--- src/rtl/renkon_net_loader.sv ---
// Streams one layer of weights into the per-core net memories, then hands off to renkon_top for compute.
// Optional feature: define RENKON_NET_CKSUM_EN to add a running checksum output (cksum) over the streamed words.
module renkon_net_loader #(
  parameter int DWIDTH         = 16,
  parameter int RENKON_CORE    = 8,
  parameter int RENKON_CORELOG = 3,
  parameter int RENKON_NETSIZE = 11
) (
  input  logic                          clk,
  input  logic                          xrst,
  input  logic                          start,
  input  logic [RENKON_NETSIZE:0]       word_cnt,
  input  logic [RENKON_CORELOG:0]       core_cnt,
  input  logic                          s_valid,
  input  logic signed [DWIDTH-1:0]      s_data,
  output logic                          s_ready,
  output logic [RENKON_CORELOG-1:0]     net_sel,
  output logic                          net_we,
  output logic [RENKON_NETSIZE-1:0]     net_addr,
  output logic signed [DWIDTH-1:0]      net_wdata,
  output logic                          req,
  input  logic                          ack,
  output logic                          busy,
  output logic                          done
`ifdef RENKON_NET_CKSUM_EN
  ,
  output logic [DWIDTH-1:0]             cksum
`endif
);

  localparam logic [2:0] S_IDLE  = 3'd0;
  localparam logic [2:0] S_LOAD  = 3'd1;
  localparam logic [2:0] S_DRAIN = 3'd2;
  localparam logic [2:0] S_ISSUE = 3'd3;
  localparam logic [2:0] S_WAIT  = 3'd4;
  localparam logic [2:0] S_FIN   = 3'd5;

  localparam logic [RENKON_NETSIZE:0]     W_ONE    = 1;
  localparam logic [RENKON_CORELOG:0]     C_ONE    = 1;
  localparam logic [RENKON_NETSIZE-1:0]   A_ONE    = 1;
  localparam logic [RENKON_CORELOG-1:0]   S_ONE    = 1;
  localparam logic [RENKON_CORELOG:0]     CORE_MAX = (RENKON_CORELOG+1)'(RENKON_CORE);

  logic [2:0]                  state;
  logic [RENKON_NETSIZE:0]     wcnt;
  logic [RENKON_CORELOG:0]     ccnt;
  logic [RENKON_CORELOG-1:0]   sel;
  logic [RENKON_NETSIZE-1:0]   addr;
  logic                        hs;
  logic                        last_word;
  logic                        last_core;

  assign s_ready   = (state == S_LOAD);
  assign hs        = s_valid && s_ready;
  assign last_word = ({1'b0, addr} == (wcnt - W_ONE));
  assign last_core = ({1'b0, sel} == (ccnt - C_ONE));
  assign busy      = (state != S_IDLE);
  assign req       = (state == S_ISSUE);
  assign done      = (state == S_FIN);

  // NOTE: sequential state uses <= only, so every register here samples the pre-edge values of its peers.
  always_ff @(posedge clk) begin
    if (!xrst) begin
      state     <= S_IDLE;
      wcnt      <= '0;
      ccnt      <= '0;
      sel       <= '0;
      addr      <= '0;
      net_we    <= 1'b0;
      net_sel   <= '0;
      net_addr  <= '0;
      net_wdata <= '0;
    end else begin
      net_we <= hs;
      if (hs) begin
        net_sel   <= sel;
        net_addr  <= addr;
        net_wdata <= s_data;
      end
      case (state)
        S_IDLE: if (start) begin
          wcnt  <= word_cnt;
          // Requests for more cores than exist are limited to the cores present.
          ccnt  <= (core_cnt > CORE_MAX) ? CORE_MAX : core_cnt;
          sel   <= '0;
          addr  <= '0;
          state <= (word_cnt == '0 || core_cnt == '0) ? S_ISSUE : S_LOAD;
        end
        S_LOAD: if (hs) begin
          if (last_word) begin
            addr <= '0;
            sel  <= sel + S_ONE;
            if (last_core) state <= S_DRAIN;
          end else begin
            addr <= addr + A_ONE;
          end
        end
        S_DRAIN: state <= S_ISSUE;
        S_ISSUE: state <= S_WAIT;
        S_WAIT:  if (ack) state <= S_FIN;
        S_FIN:   state <= S_IDLE;
        default: state <= S_IDLE;
      endcase
    end
  end

`ifdef RENKON_NET_CKSUM_EN
  always_ff @(posedge clk) begin
    if (!xrst) begin
      cksum <= '0;
    end else if (state == S_IDLE && start) begin
      cksum <= '0;
    end else if (hs) begin
      cksum <= cksum + $unsigned(s_data);
    end
  end
`endif

endmodule

--- config.mk ---
export PLATFORM = asap7
export DESIGN_NAME = renkon_net_loader
export DESIGN_NICKNAME = d
export VERILOG_FILES = /design/src/rtl/renkon_net_loader.sv
export SDC_FILE = /design/constraint.sdc
export NUM_CORES = 1
export LEC_CHECK = 0
export ABC_AREA = 1
export BUFFER_PORTS_ARGS = -buffer_cell BUFx2_ASAP7_75t_R
export CORE_ASPECT_RATIO = 1.75
export CORE_MARGIN = 2.5
export CORE_UTILIZATION = 30
export CORNER = WC
export DETAILED_ROUTE_END_ITERATION = 10
export MAX_ROUTING_LAYER = M5
export PLACE_DENSITY = 0.49
export REMOVE_ABC_BUFFERS = 1
export SLEW_MARGIN = 30
export SYNTH_ARGS = -nofsm -noshare
export SYNTH_HDL_FRONTEND = slang
export SYNTH_SLANG_ARGS = --single-unit
--- constraint.sdc ---
# times in ps, capacitances in fF
create_clock -name clk -period 620 [get_ports clk]
set_clock_uncertainty 15 [all_clocks]
set_input_delay 62 -clock clk [delete_from_list [all_inputs] [get_ports clk]]
set_output_delay 62 -clock clk [all_outputs]
set_load 10 [all_outputs]
==> flow_summary.json, run 1 <==
{
  "clockBufferDepth": 2,
  "drt_iter0_drc": 49,
  "cts_resized": 0,
  "cts-root-buf": "BUFx4",
  "grt_pass1_vias": 3654,
  "core_area_um2": 179,
  "die_area_um2": 352,
  "synth_top_area_share_pct": 33.5,
  "ys.flop_type": "DFFHQNx1",
  "worst_pin_slew_ps": 168,
  "crit_chain": "NAND2x2, NOR2x2, NAND3x2, NOR2x1, OAI21x1, INVx1, OAI21x1, NOR2x1, AOI21x1, OAI21x1, BUFx3, AOI21x1",
  "hold_class": "input pin to flip-flop",
  "grtUsageTotal_pct": 5.21,
  "seq_area_frac_synth_pct": 33.5,
  "synth_area_leaders": "DFFHQNx1, NAND2x1, OA211x2",
  "layout_min_cycle_time_ps": 561,
  "critPathTopFamily": "simple AND/OR/NAND/NOR gates",
  "num_rows": 65,
  "wire_per_inst_um": 1.70,
  "clk_pin_slew_worst_paths_ps": 35,
  "cp_num_buf_inv": 2,
  "layout_common_cells": "BUFx2, INVx1, DFFHQNx1",
  "cts_made_buffers": 9,
  "cp.arrival_ps": 615,
  "firstDrtPassIters": 3,
  "drc": 0,
  "vias": 3593,
  "path_max_fanout": 10,
  "ant_nets": 0,
  "place_inst": 617,
  "fin_setup_tns_ps": 0,
  "htree_levels": 3,
  "initial_utilization_pct": 31.1,
  "utilization_pct": 36.5,
  "io_pins": 72,
  "multi_input_area_um2": 29.3,
  "flow.area_growth_from_synthesis_pct": 17.6,
  "finalCritPeriodShare_pct": 90.5,
  "synth_seq_cells": 64,
  "clk_latency_ps": 92,
  "n_antenna_cell": 0,
  "path_class": "flip-flop to flip-flop",
  "pwr_density_cell_nw_per_um2": 6790,
  "drv_cap": 0,
  "seqCellArea_um2": 18.7,
  "cp-start-kind": "flip-flop",
  "route.m3.wl_um": 583,
  "dp_hpwl_um": 921,
  "layout_commonest_cell": "BUFx2",
  "finalWeightedCongestion": 0.559,
  "cts_tree": "built",
  "max_stage_delay_ps": 116,
  "syn-cell-area_um2": 55.7,
  "fmaxAchievable_mhz": 1780,
  "grt_overflow": 0,
  "synthArstFlopShare_pct": 0,
  "clock-sinks": 64,
  "post_cts.repair.setup_buffers": 0,
  "cp_slowest_cell": "DFFHQNx1",
  "yosys_warnings": 1,
  "hold_viol": 0,
  "drv_slew": 0,
  "avgSynthCellArea_um2": 0.120,
  "grt_pass1_wl_um": 1790,
  "die_h_um": 23.0,
  "vias_per_cell": 5.44,
  "cpMostUsedCell": "OAI21x1",
  "drt-total-wl_um": 1130,
  "endpoint_kind": "flip-flop",
  "nets": 563,
  "synth_cells": 462,
  "synth_largest_area_cell": "DFFHQNx1",
  "io_buffers": 71,
  "power.leakage_uw": 0.767,
  "crit_required_ps": 674,
  "postCtsHoldBufs": 27,
  "grt_start_max_net_pins": 30,
  "layout-drive-gt1-share_pct": 42.4,
  "drt-m2-wl_um": 416,
  "final_cell_count_no_fill": 661,
  "setup-violations-final": 0,
  "wl_m4_um": 71,
  "synth_cell_types": 30,
  "nFillCells": 901,
  "ir_drop_uv": 1840,
  "die_x_um": 15.3,
  "rsz0062_at_grt": "no",
  "status": "complete, no violations",
  "max_slew_margin_pct": 47.5,
  "finalPower_uw": 444
}
final timing paths:
path / endpoint / slack (ps) / start / cells after the start
worst max-delay path: addr[10]$_SDFFE_PN0P_ / 59 / wcnt[1]$_SDFFE_PN0P_ / 12
worst min-delay path: wcnt[2]$_SDFFE_PN0P_ / 15 / word_cnt[2] / 3
worst max register to register: addr[10]$_SDFFE_PN0P_ / 59 / wcnt[1]$_SDFFE_PN0P_ / 12
worst min register to register: wcnt[10]$_SDFFE_PN0P_ / 80 / wcnt[10]$_SDFFE_PN0P_ / 1
layout make-up:
class                   instances  share of cell area (%)
multi-input cells             263                    44.7
flip-flops and latches         64                    28.5
repair buffers                107                    12.0
well taps                     130                    5.79
inverters                      81                    5.41
clock buffers                  15                    3.43
clock inverters                 1                   0.156
logic make-up after synthesis:
| family | count (synthesis) | synth area share (%) |
|---|---|---|
| AO/OA/AOI/OAI | 102 | 20.6 |
| buffers and inverters | 135 | 13.9 |
| AND/OR/NAND/NOR | 143 | 26.7 |
| XOR/XNOR | 18 | 5.24 |
| flip-flops | 64 | 33.5 |
worst reg2reg max path, delay by kind of cell (launching register included):
| family | cells | stage delay, ps |
|---|---|---|
| and+or+nand+nor | 5 | 196 |
| AOI/OAI and AO/OA | 5 | 124 |
| DFF | 1 | 116 |
| buffers and inverters | 2 | 90 |
metrics by stage:
| stage | instance area [um^2] | hold slack [ps] | setup WS, ps |
|---|---|---|---|
| floorplan | 51.5 | 47.5 | -66.7 |
| global placement | 61.1 | 80.9 | 61.9 |
| detailed placement | 61.1 | 81.0 | 53.5 |
| CTS | 65.4 | 0.759 | 50.2 |
| global route | 65.5 | 7.54 | 29.1 |
| finish | 65.5 | 15.2 | 58.6 |
state kept, by name, summed over array words and instances (netlist names):
name,flops
sel,3
net_sel,3
net_addr,11
state,3
wcnt,12
net_wdata,16
net_we,1
ccnt,4
addr,11
synth_stat cells, types with 2 or more instances:
cell type and n:
NAND2x1 59, NOR2x1 15, DFFHQNx1 64, AO21x1 8
XOR2x2 11, OAI21x1 21, NOR2x2 12, AND2x2 14
AOI22x1 2, AND4x1 2, AND3x1 12, OR4x1 4
AOI21x1 13, INVx1 81, NOR3x1 3, BUFx2 51
OA211x2 35, OA21x2 22, XNOR2x2 5, OR3x1 4
NAND3x1 15
where the power goes:
part | switching, uW | leakage [uW] | total, uW | internal (uW)
Sequential | 15.9 | 0.171 | 141 | 125
Clock | 36.4 | 0.0444 | 92.6 | 56.1
Combinational | 130 | 0.552 | 210 | 79.7
metal layers:
metal / vias to the layer above / GRT usage (%) / part of all wire [%]
M6: 0 / - / 0
M7: - / - / 0
M5: 0 / 1.92 / 4.8
M2: 1888 / 7.43 / 37
M1: 1566 / - / -
M3: 97 / 8.58 / 52
M4: 42 / 1.48 / 6.3
Power figures use the tool's default switching activity.
==> inputs of run 2 (changes only) <==
Settings changed: PLACE_DENSITY 0.49 to unset.
==> flow_summary.json, run 2 (same netlist as run 1, synthesis figures left out) <==
{
  "grt_start_max_net_pins": 36,
  "cts_tree": "built",
  "clk_pin_slew_worst_paths_ps": 33,
  "cp_slowest_cell": "DFFHQNx1",
  "place_inst": 616,
  "n_antenna_cell": 0,
  "cts-root-buf": "BUFx4",
  "max_slew_margin_pct": 41.9,
  "die_area_um2": 352,
  "power.leakage_uw": 0.749,
  "cts_made_buffers": 9,
  "drt-total-wl_um": 1110,
  "final_cell_count_no_fill": 657,
  "path_max_fanout": 10,
  "nets": 561,
  "post_cts.repair.setup_buffers": 0,
  "drv_slew": 0,
  "finalCritPeriodShare_pct": 91.3,
  "die_x_um": 15.3,
  "htree_levels": 3,
  "hold_viol": 0,
  "grt_pass1_wl_um": 1770,
  "crit_chain": "NAND2x2, NOR2x2, NAND3x2, NOR2x1, OAI21x1, INVx1, OAI21x1, NOR2x1, AOI21x1, OAI21x1, BUFx3, AOI21x1",
  "num_rows": 65,
  "min_path_cells": 2,
  "cp-start-kind": "flip-flop",
  "layout_common_cells": "BUFx2, INVx1, DFFHQNx1",
  "finalPower_uw": 419,
  "firstDrtPassIters": 4,
  "grt_overflow": 0,
  "status": "complete, no violations",
  "cpMostUsedCell": "OAI21x1",
  "initial_utilization_pct": 31.1,
  "endpoint_kind": "flip-flop",
  "ant_nets": 0,
  "drv_cap": 0,
  "hold_class": "input pin to flip-flop",
  "cp.arrival_ps": 619,
  "io_pins": 72,
  "top_regs": "net_wdata (16), wcnt (12)",
  "hp-start": "word_cnt[7]",
  "vias": 3618,
  "dp_hpwl_um": 909,
  "die_h_um": 23.0,
  "r2r_cells": 12,
  "worst_pin_slew_ps": 186,
  "fmaxAchievable_mhz": 1770,
  "max_stage_delay_ps": 116,
  "layout-drive-gt1-share_pct": 41.9,
  "clk_latency_ps": 91,
  "grt_pass1_vias": 3605,
  "layout_min_cycle_time_ps": 566,
  "grtUsageTotal_pct": 5.14,
  "largest_register_ffs": 16,
  "flow.area_growth_from_synthesis_pct": 16.1,
  "path_class": "flip-flop to flip-flop",
  "finalWeightedCongestion": 0.581,
  "r2r-start": "wcnt[1]$_SDFFE_PN0P_",
  "drc": 0,
  "route.m3.wl_um": 603,
  "core_area_um2": 179,
  "setup-violations-final": 0,
  "clock-sinks": 64,
  "top_register": "net_wdata",
  "rsz0062_at_grt": "no",
  "utilization_pct": 36.1,
  "cp-startpoint": "wcnt[1]$_SDFFE_PN0P_",
  "layout_commonest_cell": "BUFx2",
  "clockBufferDepth": 2,
  "wl_m4_um": 52,
  "wire_per_inst_um": 1.69,
  "fin_setup_tns_ps": 0,
  "pwr_density_cell_nw_per_um2": 6490,
  "drt_iter0_drc": 53,
  "ir_drop_uv": 1460,
  "drt-m2-wl_um": 384,
  "crit_required_ps": 672,
  "io_buffers": 71,
  "vias_per_cell": 5.51
}
run 2: cell count changes in the layout (fill, tap and decap cells not counted), sizes merged:
cell / before / now
INV: 82 / 83
BUF: 122 / 117
run 2: path summary, 6_finish.rpt:
| kind | to | slack [ps] |
|---|---|---|
| min reg2reg | wcnt[10]$_SDFFE_PN0P_ | 80 |
| max | addr[10]$_SDFFE_PN0P_ | 54 |
| max reg2reg | addr[10]$_SDFFE_PN0P_ | 54 |
| min | wcnt[7]$_SDFFE_PN0P_ | 8 |
run 2: stage by stage:
stage / hold slack, ps / setup WS, ps / instance area, um^2
floorplan: 47.5 / -66.7 / 51.5
global placement: 80.4 / 64.6 / 61.0
detailed placement: 81.2 / 53.2 / 61.0
CTS: 0.767 / 50.0 / 64.5
global route: 0.550 / 22.4 / 64.6
finish: 8.10 / 53.8 / 64.6
run 2: timing repair:
item / CTS / global route
resized for setup: 0 / 0
endpoints found under the hold margin: 26 / 1
hold buffers: 26 / 1
run 2: report_power, final:
group          internal [uW]  switching, uW
Sequential               125           16.0
Clock                   34.3           34.4
Combinational           79.3            129
run 2: routing by layer:
layer / up-vias / share of wire [%] / global-route usage, %
M5: 0 / 6.3 / 2.27
M1: 1561 / - / -
M3: 115 / 54 / 8.68
M7: - / 0 / -
M4: 57 / 4.7 / 1.01
M6: 0 / 0 / -
M2: 1885 / 35 / 7.10
run 2: layout make-up:
cell class / count / area [um^2]
clock inverter: 2 / 0.146
clock buffer: 12 / 1.44
fill: 891 / 115
tap: 130 / 3.79
sequential: 64 / 18.7
multi-input combinational: 263 / 29.3
inverter: 81 / 3.54
timing repair buffer: 105 / 7.74
run 2: critical path, delay by kind of cell (launching register included):
family | cells | cell delay, ps
flops | 1 | 116
buf+inv | 2 | 90
simple gates | 5 | 193
compound gates | 5 | 123
==> inputs of run 3 (changes only) <==
Settings changed: PLACE_DENSITY set to 0.59.
==> flow_summary.json, run 3 (same netlist as run 1, synthesis figures left out) <==
{
  "status": "complete, no violations",
  "finalCritPeriodShare_pct": 91.3,
  "finalWeightedCongestion": 0.588,
  "combPwrFrac_pct": 49.3,
  "ant_nets": 0,
  "max_slew_margin_pct": 40.5,
  "die_h_um": 23.0,
  "top_regs": "net_wdata (16), wcnt (12)",
  "grt_pass1_wl_um": 1770,
  "clockPowerShare_pct": 17.5,
  "grtUsageTotal_pct": 5.19,
  "cp.arrival_ps": 619,
  "io_pins": 72,
  "crit_chain": "NAND2x2, NOR2x2, NAND3x2, NOR2x1, OAI21x1, INVx1, OAI21x1, NOR2x1, AOI21x1, OAI21x1, BUFx3, AOI21x1",
  "route.m3.wl_um": 614,
  "hold_viol": 0,
  "largest_register_ffs": 16,
  "intPower_uw": 246,
  "die_area_um2": 352,
  "drt-m2-wl_um": 381,
  "power.leakage_uw": 0.757,
  "cts_made_buffers": 9,
  "core_area_um2": 179,
  "drt_iter0_drc": 68,
  "layout_common_cells": "BUFx2, INVx1, DFFHQNx1",
  "io_buffers": 71,
  "nets": 563,
  "p_sw_uw": 180,
  "cts_resized": 0,
  "clk_pin_slew_worst_paths_ps": 31,
  "hold_class": "input pin to flip-flop",
  "wire_per_inst_um": 1.71,
  "rsz0062_at_grt": "no",
  "die_x_um": 15.3,
  "worst_pin_slew_ps": 190,
  "nFillCells": 905,
  "drv_slew": 0,
  "flow.area_growth_from_synthesis_pct": 16.8,
  "grt_start_max_net_pins": 36,
  "endpoint_kind": "flip-flop",
  "cts_tree": "built",
  "path_max_fanout": 10,
  "grt_pass1_vias": 3633,
  "cp-start-kind": "flip-flop",
  "drt-total-wl_um": 1130,
  "path_class": "flip-flop to flip-flop",
  "grt_overflow": 0,
  "htree_levels": 3,
  "pwr_density_cell_nw_per_um2": 6570,
  "layout_min_cycle_time_ps": 566,
  "max_stage_delay_ps": 116,
  "crit_required_ps": 673,
  "power_frac_seq_pct": 33.2,
  "finalPower_uw": 427,
  "num_rows": 65,
  "vias": 3654,
  "setup-violations-final": 0,
  "vias_per_cell": 5.54,
  "layout-drive-gt1-share_pct": 42.3,
  "drv_cap": 0,
  "firstDrtPassIters": 4,
  "clk_latency_ps": 92,
  "ir_drop_uv": 1350,
  "n_antenna_cell": 0,
  "cpMostUsedCell": "OAI21x1",
  "wl_m4_um": 68,
  "layout_commonest_cell": "BUFx2",
  "setup_slack_ps": 54.0,
  "clock-sinks": 64,
  "drc": 0,
  "clockBufferDepth": 2,
  "dp_hpwl_um": 917,
  "initial_utilization_pct": 31.1,
  "pre_cts_ws_ps": 54.1,
  "fmaxAchievable_mhz": 1770,
  "top_register": "net_wdata",
  "cts-root-buf": "BUFx4",
  "power_switching_share_pct": 42.3,
  "cp_slowest_cell": "DFFHQNx1"
}
[run 3: metal layers]
| layer | global-route usage (%) | vias to the layer above | part of all wire [%] |
|---|---|---|---|
| M1 | - | 1565 | - |
| M2 | 6.90 | 1916 | 34 |
| M3 | 8.93 | 118 | 54 |
| M4 | 1.38 | 55 | 6.0 |
| M5 | 2.03 | 0 | 5.7 |
| M6 | - | 0 | 0 |
| M7 | - | - | 0 |
[run 3: area by class of cell]
| class | instances | area [um^2] | area share [%] |
|---|---|---|---|
| Clock buffer | 14 | 1.72 | 2.65 |
| Clock inverter | 1 | 0.0729 | 0.112 |
| Inverter | 81 | 3.54 | 5.45 |
| Multi-Input combinational cell | 263 | 29.3 | 45.0 |
| Sequential cell | 64 | 18.7 | 28.7 |
| Tap cell | 130 | 3.79 | 5.83 |
| Timing Repair Buffer | 107 | 7.93 | 12.2 |
[run 3: stage by stage]
step                cell area (um^2)  std cells  hold slack (ps)  setup TNS (ps)  util, %
finish                          65.0        660             16.6               0     36.3
global route                    65.0        660             10.5               0     36.3
CTS                             64.8        658             1.78               0     36.2
detailed placement              61.1        617             81.1               0     34.1
global placement                61.1        617             80.6               0     34.1
floorplan                       51.5        408             47.5           -2016        -
[run 3: what timing repair did]
item,CTS,global route
hold buffers,26,2
hold endpoints to repair,26,2
setup buffers,0,0
[run 3: worst paths after layout]
kind,from,end,slack [ps],depth (start not counted)
min,word_cnt[10],wcnt[10]$_SDFFE_PN0P_,17,4
max,wcnt[1]$_SDFFE_PN0P_,addr[10]$_SDFFE_PN0P_,54,12
min reg2reg,wcnt[10]$_SDFFE_PN0P_,wcnt[10]$_SDFFE_PN0P_,81,1
max reg2reg,wcnt[1]$_SDFFE_PN0P_,addr[10]$_SDFFE_PN0P_,54,12
[run 3: worst max-delay path: cells and delay by family, from the launching register on]
kind,cells,cell delay (ps)
and+or+nand+nor,5,192
AOI/OAI and AO/OA,5,125
DFF,1,116
buffers and inverters,2,91
[run 3: power by group through the flow]
| stage | sequential (uW) | clock [uW] | combinational [uW] |
|---|---|---|---|
| after floorplan | 144 | 0 | 180 |
| after global placement | 146 | 0 | 209 |
| after detailed placement | 146 | 0 | 210 |
| after CTS | 142 | 76.4 | 213 |
| after global routing | 143 | 79.8 | 222 |
| final | 142 | 74.6 | 210 |
